### config.mk
export PLATFORM = asap7
export DESIGN_NAME = rr_hold_arbiter
export DESIGN_NICKNAME = d
export VERILOG_FILES = /design/src/rtl/arb_pkg.sv /design/src/rtl/rr_priority_pick.sv /design/src/rtl/rr_hold_arbiter.sv
export SDC_FILE = /design/constraint.sdc
export NUM_CORES = 1
export LEC_CHECK = 0
export BUFFER_PORTS_ARGS = -buffer_cell BUFx3_ASAP7_75t_R
export CORE_ASPECT_RATIO = 1.2
export CORE_MARGIN = 1.5
export CORE_UTILIZATION = 54
export CORNER = BC
export CTS_CLUSTER_SIZE = 25
export DETAILED_ROUTE_END_ITERATION = 16
export PLACE_DENSITY = 0.79
export SETUP_SLACK_MARGIN = 15.0
export SYNTH_ARGS = -nofsm -noshare
export SYNTH_HDL_FRONTEND = slang
export SYNTH_SLANG_ARGS = --single-unit
### constraint.sdc
# times in ps, capacitances in fF
create_clock -name clk -period 315 [get_ports clk]
set_clock_uncertainty 5 [all_clocks]
set_input_delay 15.75 -clock clk [delete_from_list [all_inputs] [get_ports clk]]
set_output_delay 15.75 -clock clk [all_outputs]
set_load 1 [all_outputs]
### src/rtl/arb_pkg.sv
// Shared arbitration types and the rotate-priority search used by the round-robin arbiters.
// Purely combinational helpers; no latency, no backpressure.
package arb_pkg;

    localparam int ARB_MAX_W = 32;
    localparam int ARB_IDX_W = 5;

    typedef enum logic [0:0] {
        IDLE = 1'b0,
        HOLD = 1'b1
    } arb_state_t;

    typedef struct packed {
        logic                 vld;
        logic [ARB_IDX_W-1:0] idx;
    } pick_t;

    // First set bit of req[width-1:0] searching ptr, ptr+1, ... with wrap; ptr must be < width.
    function automatic pick_t rr_pick(input logic [ARB_MAX_W-1:0] req,
                                      input int unsigned width,
                                      input int unsigned ptr);
        pick_t       res;
        int unsigned j;
        res = '0;
        for (int unsigned i = 0; i < ARB_MAX_W; i++) begin
            j = ptr + i;
            if (j >= width) j = j - width;
            if (i < width && !res.vld && req[j[ARB_IDX_W-1:0]]) begin
                res.vld = 1'b1;
                res.idx = j[ARB_IDX_W-1:0];
            end
        end
        return res;
    endfunction

endpackage

### src/rtl/rr_priority_pick.sv
// Rotate-priority search over REQ_WIDTH request bits starting at ptr.
// Combinational, zero latency; no backpressure.
module rr_priority_pick
    import arb_pkg::*;
#(
    parameter int REQ_WIDTH = 8
) (
    input  logic [REQ_WIDTH-1:0]         req,
    input  logic [$clog2(REQ_WIDTH)-1:0] ptr,
    output logic [REQ_WIDTH-1:0]         onehot,
    output logic [$clog2(REQ_WIDTH)-1:0] idx,
    output logic                         vld
);

    localparam int IDX_W = $clog2(REQ_WIDTH);

    logic [ARB_MAX_W-1:0] req_ext;
    pick_t                pick;

    assign req_ext = ARB_MAX_W'(req);
    assign pick    = rr_pick(req_ext, REQ_WIDTH, 32'(ptr));
    assign vld     = pick.vld;
    assign idx     = IDX_W'(pick.idx);
    assign onehot  = pick.vld ? (REQ_WIDTH'(1) << idx) : '0;

endmodule

### src/rtl/rr_hold_arbiter.sv
// Round-robin arbiter with multi-cycle ownership and MAX_HOLD preemption under contention.
// Grant registered one cycle after req; owner holds until done/req drop, handoff is bubble-free.
module rr_hold_arbiter
    import arb_pkg::*;
#(
    parameter int REQ_WIDTH = 8,
    parameter int MAX_HOLD  = 16
) (
    input  logic                         clk,
    input  logic                         reset,
    input  logic [REQ_WIDTH-1:0]         req,
    input  logic [REQ_WIDTH-1:0]         done,
    output logic [REQ_WIDTH-1:0]         gnt,
    output logic [$clog2(REQ_WIDTH)-1:0] gnt_id,
    output logic                         busy,
    output logic                         preempt
);

    localparam int IDX_W     = $clog2(REQ_WIDTH);
    localparam int CNT_W     = (MAX_HOLD < 1) ? 1 : $clog2(MAX_HOLD + 1);
    localparam int CNT_MAX_I = (MAX_HOLD < 1) ? 0 : MAX_HOLD - 1;
    localparam logic [CNT_W-1:0] CNT_MAX = CNT_W'(CNT_MAX_I);

    arb_state_t           state;
    logic [IDX_W-1:0]     ptr;
    logic [CNT_W-1:0]     hold_cnt;

    logic                 own_req;
    logic                 own_done;
    logic [REQ_WIDTH-1:0] others;
    logic                 release_req;
    logic                 expire;
    logic [IDX_W-1:0]     ptr_after;
    logic [REQ_WIDTH-1:0] pick_req;
    logic [IDX_W-1:0]     pick_ptr;
    logic [REQ_WIDTH-1:0] pick_onehot;
    logic [IDX_W-1:0]     pick_idx;
    logic                 pick_vld;

    assign own_req     = req[gnt_id];
    assign own_done    = done[gnt_id];
    assign others      = req & ~gnt;
    assign release_req = (state == HOLD) && (own_done || !own_req);
    // Expiry only matters if someone else is waiting; a normal release takes precedence.
    assign expire      = (state == HOLD) && (MAX_HOLD != 0) && (hold_cnt == CNT_MAX)
                         && !release_req && (|others);
    assign ptr_after   = (gnt_id == IDX_W'(REQ_WIDTH - 1)) ? '0 : gnt_id + 1'b1;

    // In HOLD the search excludes the outgoing owner so it ends up last in priority.
    assign pick_req    = (state == HOLD) ? others : req;
    assign pick_ptr    = (state == HOLD) ? ptr_after : ptr;

    rr_priority_pick #(
        .REQ_WIDTH(REQ_WIDTH)
    ) u_pick (
        .req   (pick_req),
        .ptr   (pick_ptr),
        .onehot(pick_onehot),
        .idx   (pick_idx),
        .vld   (pick_vld)
    );

    assign busy = |gnt;

    always_ff @(posedge clk or posedge reset) begin
        if (reset) begin
            state    <= IDLE;
            ptr      <= '0;
            hold_cnt <= '0;
            gnt      <= '0;
            gnt_id   <= '0;
            preempt  <= 1'b0;
        end else begin
            case (state)
                IDLE: begin
                    preempt <= 1'b0;
                    if (pick_vld) begin
                        gnt      <= pick_onehot;
                        gnt_id   <= pick_idx;
                        hold_cnt <= '0;
                        state    <= HOLD;
                    end
                end
                HOLD: begin
                    if (release_req || expire) begin
                        ptr     <= ptr_after;
                        preempt <= expire;
                        if (pick_vld) begin
                            gnt      <= pick_onehot;
                            gnt_id   <= pick_idx;
                            hold_cnt <= '0;
                        end else begin
                            gnt   <= '0;
                            state <= IDLE;
                        end
                    end else begin
                        preempt <= 1'b0;
                        if (hold_cnt != CNT_MAX) hold_cnt <= hold_cnt + 1'b1;
                    end
                end
                default: state <= IDLE;
            endcase
        end
    end

endmodule
# Yosys cells after proc, flatten, opt, wreduce, memory -nomap -nowiden
# Index checks and enable logic that the tools add are counted.
op_classes:
  addsub: 17
  multipliers: 0
  n_div: 0
  magnitude_cmp: 17
  n_eq_ne: 6
  shift: 1
  muxes: 55
  bitwise: 3
  n_reduce_logical: 26
ops:
  columns: ["cell", "count"]
  rows:
  - ["32-bit by 4-bit >= comparator with 1-bit output (second input constant)", 7]
  - ["5-bit 2-to-1 mux", 11]
  - ["5-bit by 6-bit < comparator with 1-bit output (second input constant)", 8]
  - ["6-bit 2-to-1 mux", 8]
  - ["1-bit binary-select mux with 5-bit select", 8]
  - ["5-bit by 4-bit subtractor with 5-bit output (second input constant)", 7]
  - ["8-bit 2-to-1 mux", 4]
  - ["3-bit by 3-bit adder with 4-bit output (second input constant)", 4]
  - ["8-bit one-hot mux with 2 select lines", 1]
  - ["8-bit OR reduction", 2]
  - ["1-bit 2-to-1 mux", 13]
  - ["3-bit 2-to-1 mux", 4]
  - ["1-bit logical AND", 11]
  - ["5-bit one-hot mux with 2 select lines", 1]
  - ["1-bit zero test", 9]
  - ["3-bit by 2-bit adder with 4-bit output (second input constant)", 2]
  - ["8-bit AND", 1]
  - ["8-bit NOT", 1]
  - ["1-bit by 3-bit left shift with 8-bit output (first input constant)", 1]
  - ["1-bit binary-select mux with 3-bit select", 2]
  - ["3-bit one-hot mux with 2 select lines", 1]
  - ["5-bit by 1-bit adder with 5-bit output (second input constant)", 1]
  - ["5-bit by 4-bit equality test with 1-bit output (second input constant)", 1]
  - ["5-bit by 4-bit inequality test with 1-bit output (second input constant)", 1]
  - ["12 further kinds", 16]
word_totals:
  regBits: 21
  latch_bits: 0
  mem_bits_rw: 0
  mem_bits_ro: 0
  wordCells: 131
  mem_count: 0

# Longest topological paths before layout
# Gate-level depths: netlist (run 1).
logic_depth:
  ltp_word: 33
  ltp_mapped: 13

# By module
# Synthesis (run 1) repeated with hierarchy kept, for this count alone.
hier_totals:
  hier_cells: 286
  area_unflattened_um2: 36.158
modules_own_cells:
  columns: ["module", "n_inst", "cells_each", "area_per_inst_um2"]
  rows:
  - ["rr_hold_arbiter", 1, 144, 20.631]
  - ["rr_priority_pick", 1, 142, 15.528]

# Worst setup path after synthesis (run 1)
# OpenSTA, ideal clock, no wires.
synth_timing:
  kind: "flip-flop to flip-flop"
  startpoint: "register gnt_id[0]"
  endpoint: "register gnt[3]"
  t_arrival_ps: 322.0
  required_time_ps: 295.1
  slack_ps: -27.0
  stages_incl_launch_ff: 12
  n_path_buf: 1
  cell_sequence: "DFFASRHQNx1 > BUFx6f > OR3x2 > NAND3x1 > AO211x2 > AO22x1 > AND4x2 > AND5x2 > AND4x1 > OR4x1 > OR2x2 > AO32x1"
synth_between:
  elab_chain_cells: 33
  word_cells_on_any_way: 92
  cone_classes: "16 x add/sub; 8 x order compare; 3 x eq/ne; 1 x shift; 42 x mux; 22 x reduce/logical"
synth_rtl:
  columns: ["element", "line_no", "rtl"]
  rows:
  - ["from (decl)", "rr_hold_arbiter.sv:14", "output logic [$clog2(REQ_WIDTH)-1:0] gnt_id,"]
  - ["from (signal assigned)", "rr_hold_arbiter.sv:79", "gnt_id <= pick_idx;"]
  - ["from (signal assigned)", "rr_hold_arbiter.sv:90", "gnt_id <= pick_idx;"]
  - ["parallel branches: the longest is 33 deep, another holds 32-bit by 4-bit >= comparator with 1-bit output", null, null]
  - ["to (signal assigned)", "rr_hold_arbiter.sv:78", "gnt <= pick_onehot;"]
  - ["to (signal assigned)", "rr_hold_arbiter.sv:89", "gnt <= pick_onehot;"]
  - ["to (decl)", "rr_hold_arbiter.sv:13", "output logic [REQ_WIDTH-1:0] gnt,"]
# Several ways; the timed one is not identified. The select of a mux whose other input is x is not followed.
# A chain may end at the register's enable or synchronous reset.

# Final worst setup path (run 1)
layout_timing:
  startpoint: "register gnt_id[0]"
  endpoint: "register gnt[5]"
# The elaborated chain is that of the path after synthesis.

==> summary.md, run 1 <==
| Metric | Value |
|---|---|
| Outcome | complete, but fails checks |
| Violated checks | negative setup slack |
| CTS Sinks | 21 |
| Highest clock rate | 2.97 GHz |
| CP Capture Type | register |
| Initial Utilization | 0.559 |
| Gpl congestion | 0.608 |
| Syn Inst Count | between 200 and 300 |
| Clk buf depth | 2 |
| Worst-case reg-to-reg path depth | 11 |
| Yosys warns | 1 |
| Total iterations of the first detailed-routing run | 4 |
| Cell type with the largest total area after synthesis | DFFASRHQNx1 |
| Synthesized area | 35.7 sq um |
| Critical path cell sequence | BUFx3, OR3x2, AND3x4, OA211x2, AO211x2, OA211x2, AND3x4, AO33x2, OR4x1, NOR2x1, AO32x1 |
| Slowest cell on crit path | DFFASRHQNx1 |
| Reg2reg start | gnt_id[0] |
| Final Net Count | 433 |
| FF+latch count, synth | 21 |
| Flop2flop setup slack | -21 ps |
| Finished Core Util | 0.776 |
| Core Region | 63.9 sq um |
| Drt drc | 0 |
| Number of global-route vias before repair | 3190 |
| Via total after detailed routing | 3437 |
| Layout area overhead | 38.7% |
| Mean Syn Cell Area | 0.125 sq um |
| WL per Instance | 1.95 um |
| Post-synth cell types | 41 |
| Die Area | 124 sq um |
| Hold Crit Class | primary input to async pin |
| Drt total wl | roughly 930 um |
| R2R Path End | gnt[5] |
| Post-route cell area | 49.6 sq um |
| Vias per std cell | 7.19 |
| First-pass GRT wire length | 1.49 mm |
| Setup CP Type | register to register |
| Chip width | ~10 um |
| Post-synthesis sequential area ratio | 0.223 |
| Final hold violations | 0 |
| Max_slew headroom | 0.576 |
| Critical Path RT | 334 ps |
| Final setup margin | -21.1 ps |
| I/O pin count | 31 |
| Cts hold-fix bufs | 0 |
| Max cap viols | 0 |
| Ranking of synthesized cells by area | DFFASRHQNx1, OA21x2, NAND2x1 |
| Most frequent cells in the layout | BUFx3, INVx1, OA21x2 |
| Max stage delay on crit path | between 50 and 60 ps |
| Buffers and inverters on the worst path | 1 |
| Pin count of the biggest net entering global routing | 22 |
| Final min period | roughly 340 ps |
| Fraction of layout cells with a size suffix above 1 | 0.531 |
| Total GRT Usage | 0.0919 |
| Total CTS buffers | 3 |
| GRT overflow | 0 |
| Cell Rows | 32 |
| DRC marker count from the first detailed-route iteration | 104 |
| Port bufs | 30 |
| Die Span Y | 11.9 um |
| Crit path launch type | register |
| Arrival @ worst endpoint | around 360 ps |
| DP Area | roughly 47 sq um |
| Setup repair after global routing missed its margin | true |
| Post-synth ARST share | 1.00 |
| Clk Latency, worst-skew pair | 37 ps |
| Antenna-violating nets left | 0 |
| # setup viols final | 11 |
| Period utilization | 1.07 |
| Root buffer cell | BUFx2 |
| Fin. max-slew vios | 0 |
| Post-DP HPWL | 764 um |
| Commonest non-fill, non-tap cell in the layout | BUFx3 |
| Crit path max-delay family | compound AO/OA/AOI/OAI gates |
| CTS tree | built |
| Diodes inserted | 0 |
| Ys flop type | DFFASRHQNx1 |
| Setup TNS | -184 ps |
| Tightest Pin Transition | ~140 ps |
| CTS H-tree depth | 1 |
| Post-synth top area share | 0.223 |
| CTS clock-pin slew for the worst setup and hold paths | 28 ps |
| Critical path peak fanout | 7 |
sequential cells by signal, indices dropped and copies added, names as in the netlist:
name,cells
gnt_id,3
state,1
preempt,1
ptr,3
hold_cnt,5
gnt,8
metrics by stage:
step / setup slack, ps / hold slack [ps] / instances
final: -21.1 / 0.0944 / 478
after global routing: -29.4 / 1.67 / 478
after CTS: -18.8 / 0.878 / 477
after detailed placement: -25.7 / 39.4 / 464
after global placement: -22.2 / 38.2 / 464
after floorplan: -18.9 / 25.4 / 305
metal layers:
layer / vias to the layer above / track usage / wire length [um]
M6: 0 / 0 / 0
M7: - / 0 / 0
M3: 282 / 0.212 / 498
M4: 32 / 0.0171 / 108
M5: 0 / 0.0238 / 30
M2: 1826 / 0.187 / 294
M1: 1297 / - / -
repair_timing:
action,CTS,global route
pin swaps,12,8
setup buffers,7,1
resized for setup,11,2
cloned,2,0
setup endpoints to repair,16,16
cell usage after synthesis, types with 8 or more instances:
| library cell | n |
|---|---|
| AND2x2 | 15 |
| AND3x1 | 14 |
| AO21x1 | 13 |
| AO32x1 | 11 |
| DFFASRHQNx1 | 21 |
| INVx1 | 29 |
| NAND2x1 | 23 |
| NOR2x1 | 14 |
| OA211x2 | 16 |
| OA21x2 | 25 |
| OAI21x1 | 14 |
| OR3x1 | 8 |
layout make-up:
type	instances	area, sq um
Sequential cell	21	7.96
Tie cell	21	0.919
Fill cell	309	14.3
Inverter	30	1.34
Multi-Input combinational cell	221	26.1
Tap cell	64	1.87
Timing Repair Buffer	117	10.9
Clock buffer	4	0.452
kinds of logic after synthesis:
logic type      synth area share
compound gates             0.428
simple gates               0.255
buf+inv                   0.0738
xor+xnor                  0.0184
other cells              0.00122
flops                      0.223
worst reg2reg max path: cells and delay by family, from the launching register on:
kind            cells  stage delay (ps)
flops               1               50
simple gates        5              124
buf+inv             1               20
compound gates      5              124
how the worst max path moves through the flow:
| stage | depth (start not counted) | slack, ps | end | from |
|---|---|---|---|---|
| floorplan | 12 | -19 | gnt[3] | gnt_id[1] |
| global placement | 11 | -22 | gnt[1] | gnt_id[0] |
| detailed placement | 11 | -26 | gnt[1] | gnt_id[0] |
| CTS | 12 | -19 | gnt[7] | state |
| global route | 12 | -29 | gnt[5] | state |
| finish | 11 | -21 | gnt[5] | gnt_id[0] |
Power of run 1 is not shown: default switching activity piles up to over one toggle a cycle in this logic, so the estimate is an artifact.
==> inputs of run 2 (changes only) <==
--- a/config.mk
+++ b/config.mk
@@ -5,14 +5,15 @@
 export SDC_FILE = /design/constraint.sdc
 export NUM_CORES = 1
 export LEC_CHECK = 0
+export ABC_AREA = 1
 export BUFFER_PORTS_ARGS = -buffer_cell BUFx3_ASAP7_75t_R
 export CORE_ASPECT_RATIO = 1.2
 export CORE_MARGIN = 1.5
-export CORE_UTILIZATION = 54
+export CORE_UTILIZATION = 55
 export CORNER = BC
 export CTS_CLUSTER_SIZE = 25
 export DETAILED_ROUTE_END_ITERATION = 16
-export PLACE_DENSITY = 0.79
+export PLACE_DENSITY = 0.8
 export SETUP_SLACK_MARGIN = 15.0
 export SYNTH_ARGS = -nofsm -noshare
 export SYNTH_HDL_FRONTEND = slang
==> run 2 against run 1 <==
  * Die area grew 5.9%
  * Cell count grew 16%
  * The run ends with negative hold slack, negative setup slack unresolved
  * Core utilization grew 1.9 points
  * Routed wire length grew 7.6%
  * Via count grew 1.3%
  * Worst setup slack lost 17 ps
  * Register-to-register slack lost 17 ps
  * Hold slack lost 0.88 ps
  * Sequential cell count is the same
  * Sequential share of layout area shrank 1.4 points
  * Global-route usage grew 0.11 points
==> summary.md, run 2 <==
| Metric | Value |
|---|---|
| Outcome | complete, but fails checks |
| Violated checks | negative hold slack, negative setup slack |
| Max reg flops | 8 |
| Arrival @ worst endpoint | between 300 and 400 ps |
| GRT overflow | 0 |
| Drt drc | 0 |
| First-pass GRT wire length | 1.58 mm |
| CTS clock-pin slew for the worst setup and hold paths | 27 ps |
| M3 Wirelength | 566 um |
| WL per Instance | ~1.8 um |
| Setup repair after global routing missed its margin | true |
| Placed cell count | 530 |
| Max_slew headroom | 0.566 |
| Ranking of synthesized cells by area | DFFASRHQNx1, OAI21x1, NAND2x1 |
| Setup CP Type | register to register |
| Post-synth cell types | 37 |
| Fin. max-slew vios | 0 |
| Setup TNS | -474 ps |
| I/O pin count | 31 |
| Top flop regs | gnt x8, hold_cnt x5 |
| Post-synthesis sequential area ratio | 0.202 |
| Highest clock rate | 2.83 GHz |
| Number of global-route vias before repair | 3376 |
| Yosys warns | 1 |
| # setup viols final | 16 |
| Fraction of layout cells with a size suffix above 1 | 0.372 |
| Final min period | 353 ps |
| Gpl congestion | 0.587 |
| Mean Syn Cell Area | 0.114 sq um |
| Synth cell count leaders | NAND2x1, INVx1, OAI21x1, NOR2x1, AOI21x1 |
| Die Area | 132 sq um |
| Multi-input logic area | 28.1 sq um |
| Post-route insts no fill | 553 |
| FF/Latch Area | 7.96 sq um |
| CTS Sinks | 21 |
| CTS H-tree depth | 1 |
| Critical Path RT | ~330 ps |
| Clk Latency, worst-skew pair | 36 ps |
| Antenna-violating nets left | 0 |
| FF+latch count, synth | 21 |
| Critical path peak fanout | 7 |
| Cell type with the largest total area after synthesis | DFFASRHQNx1 |
| Final hold violations | 1 |
| Post-synth ARST share | 1.00 |
| Post-DP HPWL | 818 um |
| Pin count of the biggest net entering global routing | 22 |
| Cts hold-fix bufs | 0 |
| Ys flop type | DFFASRHQNx1 |
| Max cap viols | 0 |
| Port bufs | 30 |
| Most frequent cells in the layout | BUFx3, NAND2x1, OAI21x1 |
| Final Net Count | 506 |
| Initial Utilization | 0.576 |
| Post-synth top area share | 0.202 |
| CTS tree | built |
| Syn Inst Count | around 350 |
| Layout area overhead | 37.9% |
| Total iterations of the first detailed-routing run | 2 |
| Via total after detailed routing | 3481 |
| Total GRT Usage | 0.0930 |
| Largest Register | gnt |
| Tightest Pin Transition | 139 ps |
| Hold Crit Class | primary input to async pin |
| Cell Rows | 33 |
| Synthesized area | 39.4 sq um |
| Dominant cell by count in the synthesized netlist | NAND2x1 |
| Crit path launch type | register |
| DRC marker count from the first detailed-route iteration | 51 |
| Total CTS buffers | 3 |
| Core Region | 68.3 sq um |
| Final setup margin | -38.4 ps |
| Clk buf depth | 2 |
| Commonest non-fill, non-tap cell in the layout | BUFx3 |
| Vias per std cell | 6.29 |
| Fill count | 317 |
| Drt total wl | 1.00 mm |
| Root buffer cell | BUFx2 |
| Finished Core Util | 0.795 |
| CP Capture Type | register |
| Chip width | 10.7 um |
| Die Span Y | 12.3 um |
| WHS | -0.781 ps |
| Diodes inserted | 0 |
| Period utilization | 1.12 |
| M4 routed WL | between 70 and 80 um |
| M2 wire length | 325 um |
[run 2: changes by cell type after synthesis, moves of 11 or more]
cell | before | now
NAND2x1 | 23 | 53
OA21x2 | 25 | 5
OAI21x1 | 14 | 50
OA211x2 | 16 | 2
NOR2x1 | 14 | 43
AOI21x1 | 4 | 23
INVx1 | 29 | 51
AO32x1 | 11 | 0
[run 2: cells by family after synthesis]
group                  count (synthesis)  synth area share
other                                  1           0.00111
AO/OA/AOI/OAI                         97             0.278
XOR/XNOR                              10            0.0419
buffers and inverters                 68            0.0993
flip-flops                            21             0.202
AND/OR/NAND/NOR                      148             0.378
[run 2: cell type report]
type	instances	area share
multi-input combinational	255	0.517
timing repair buffer	127	0.224
sequential	21	0.147
inverter	59	0.0524
tap	66	0.0354
tie	21	0.0169
clock buffer	4	0.00832
[run 2: worst paths after layout]
path	slack (ps)	to	from	cells after the start
worst max-delay path	-38	gnt[4]	state	15
worst min-delay path	-0.8	preempt	reset	2
worst max register to register	-38	gnt[4]	state	15
worst min register to register	47	hold_cnt[2]	hold_cnt[2]	2
max in group asynchronous	277	gnt[2]	reset	2
min in group clk	20	preempt	req[1]	5
[run 2: what timing repair did]
| item | in CTS | in global routing |
|---|---|---|
| setup endpoints to repair | 16 | 16 |
| cloned | 0 | 1 |
| setup buffers | 11 | 7 |
| resized for setup | 15 | 8 |
| pin swaps | 25 | 26 |
[run 2: worst max-delay path, stage by stage, from the launching register on]
cell         delay [ps]
DFFASRHQNx1          53
BUFx6f               20
BUFx6f               13
NOR2x2                9
NOR2x2               16
INVx4                11
XOR2x2               36
NOR2x1               15
OAI21x1              22
AND2x4               20
NAND3x2              13
BUFx3                19
OR4x1                27
NAND2x1              15
OAI21x1              24
OAI21x1              16
[run 2: per-stage QoR]
step / hold slack (ps) / area, sq um / setup WS (ps)
2_1_floorplan: 25.4 / 40.2 / -32.2
3_3_place_gp: 42.1 / 51.1 / -21.5
3_5_place_dp: 44.0 / 51.1 / -30.8
4_1_cts: 1.30 / 53.2 / -28.5
5_1_grt: 0.353 / 54.3 / -43.8
6_report: -0.781 / 54.3 / -38.4
[run 2: routing by layer]
layer / part of all wire / vias to the layer above / track usage
M1: - / 1373 / -
M2: 0.32 / 1899 / 0.183
M3: 0.56 / 186 / 0.217
M4: 0.078 / 23 / 0.0193
M5: 0.031 / 0 / 0.0249
M6: 0 / 0 / 0
M7: 0 / - / 0
Power of run 2 is left out for the same reason.
==> inputs of run 3 (changes only) <==
--- a/config.mk
+++ b/config.mk
@@ -14,6 +14,7 @@
 export CTS_CLUSTER_SIZE = 25
 export DETAILED_ROUTE_END_ITERATION = 16
 export PLACE_DENSITY = 0.8
+export RECOVER_POWER = 100
 export SETUP_SLACK_MARGIN = 15.0
 export SYNTH_ARGS = -nofsm -noshare
 export SYNTH_HDL_FRONTEND = slang
==> run 3 against run 2 <==
  * The run ends with negative setup slack unresolved
  * Largest cell class unchanged
  * Via count is 1.3% higher
  * Sequential share of layout area is 0.067 points higher
  * Core utilization decreased by 0.36 points
  * Worst setup slack improved by 0.097 ps
  * Hold slack better by 1.5 ps
==> summary.md, run 3 (synthesis gave the netlist of run 2 again) <==
| Metric | Value |
|---|---|
| Outcome | complete, but fails checks |
| Violated checks | negative setup slack |
| Diodes inserted | 0 |
| Critical path cell sequence | BUFx6f, BUFx6f, NOR2x2, NOR2x2, INVx4, XOR2x2, NOR2x1, OAI21x1, AND2x4, NAND3x2, BUFx3, OR4x1, NAND2x1, OAI21x1, OAI21x1 |
| CTS clock-pin slew for the worst setup and hold paths | 27 ps |
| Cell Rows | 33 |
| Max cap viols | 0 |
| M3 Wirelength | 569 um |
| Die Area | 132 sq um |
| Via total after detailed routing | 3526 |
| M4 routed WL | 79 um |
| Gpl congestion | around 0.59 |
| Pin count of the biggest net entering global routing | 22 |
| Number of global-route vias before repair | 3376 |
| Hold Crit Class | primary input to async pin |
| Core Region | 68.3 sq um |
| Final setup margin | -38.3 ps |
| Critical Path RT | 333 ps |
| Crit path launch type | register |
| Critical path peak fanout | 7 |
| Setup CP Type | register to register |
| Post-route insts no fill | 553 |
| Max reg flops | 8 |
| # setup viols final | 16 |
| Clk Latency, worst-skew pair | between 30 and 40 ps |
| Arrival @ worst endpoint | 371 ps |
| Initial Utilization | 0.576 |
| Finished Core Util | 0.791 |
| CTS H-tree depth | 1 |
| Fraction of layout cells with a size suffix above 1 | 0.372 |
| Post-DP HPWL | 818 um |
| Top flop regs | gnt x8, hold_cnt x5 |
| Pre-CTS setup slack | -30.8 ps |
| Fin. max-slew vios | 0 |
| Root buffer cell | BUFx2 |
| Chip width | 10.7 um |
| WL per Instance | around 1.8 um |
| M2 wire length | 321 um |
| Drt total wl | 1.00 mm |
| Port bufs | 30 |
| Setup repair after global routing missed its margin | true |
| Highest clock rate | roughly 2.8 GHz |
| Clk buf depth | 2 |
| First-pass GRT wire length | about 1.6 mm |
| Total GRT Usage | 0.0930 |
| Period utilization | 1.12 |
| Drt drc | 0 |
| Placed cell count | 530 |
| Total iterations of the first detailed-routing run | 4 |
| Final min period | 353 ps |
| I/O pin count | 31 |
| Cts hold-fix bufs | 0 |
| Tightest Pin Transition | 138 ps |
| Die Span Y | 12.3 um |
| Slowest cell on crit path | DFFASRHQNx1 |
| Largest Register | gnt |
| Layout area overhead | 37.3% |
| CTS tree | built |
| Final Net Count | 506 |
| GRT overflow | 0 |
| Most frequent cells in the layout | BUFx3, NAND2x1, OAI21x1 |
| Max_slew headroom | 0.570 |
| CTS Sinks | 21 |
| Vias per std cell | about 6.4 |
| Antenna-violating nets left | 0 |
| Commonest non-fill, non-tap cell in the layout | BUFx3 |
| Total CTS buffers | 3 |
| Final hold violations | 0 |
| CP Capture Type | register |
| Crit-path most repeated cell | OAI21x1 |
| DRC marker count from the first detailed-route iteration | 53 |
| Max stage delay on crit path | ~53 ps |
-- run 3: cell types whose count changed in the layout (fill, tap and decap cells not counted) --
cell    before  now
BUFx3      108   96
BUFx6f      18   17
BUFx2        4   17
-- run 3: worst paths after layout --
| kind | from | end | slack [ps] | depth (start not counted) |
|---|---|---|---|---|
| min | reset | preempt | 0.7 | 2 |
| max reg2reg | state | gnt[4] | -38 | 15 |
| max in group asynchronous | reset | hold_cnt[2] | 277 | 2 |
| min reg2reg | hold_cnt[2] | hold_cnt[2] | 47 | 2 |
| min in group clk | req[1] | preempt | 20 | 5 |
| max | state | gnt[4] | -38 | 15 |
-- run 3: layer usage --
layer	vias up	track usage
M1	1373	-
M2	1934	0.183
M3	191	0.217
M4	26	0.0193
M5	2	0.0249
M6	0	0
M7	-	0
-- run 3: area by class of cell --
class                   instances  area (sq um)
multi-input cells             255          28.1
repair buffers                127          11.9
inverters                      59          2.84
clock buffers                   4         0.452
well taps                      66          1.92
tie cells                      21         0.919
fillers                       329          14.3
flip-flops and latches         21          7.96
-- run 3: what timing repair did --
action | CTS | global route
pin swaps | 25 | 26
setup endpoints to repair | 16 | 16
resized for setup | 15 | 8
setup buffers | 11 | 7
cloned | 0 | 1
-- run 3: critical path: cells and delay by family (launching register included) --
family | cells | cell delay, ps
simple gates | 7 | 115
compound gates | 3 | 61
buf+inv | 4 | 63
flops | 1 | 53
xor+xnor | 1 | 36
-- run 3: through the flow --
| step | instance area (sq um) | hold slack, ps | TNS (ps) |
|---|---|---|---|
| after global routing | 54.0 | 1.26 | -603 |
| final | 54.0 | 0.738 | -468 |
| after detailed placement | 51.1 | 44.0 | -390 |
| after global placement | 51.1 | 42.1 | -268 |
| after CTS | 53.2 | 1.30 | -378 |
| after floorplan | 40.2 | 25.4 | -413 |
Power of run 3 is left out for the same reason.
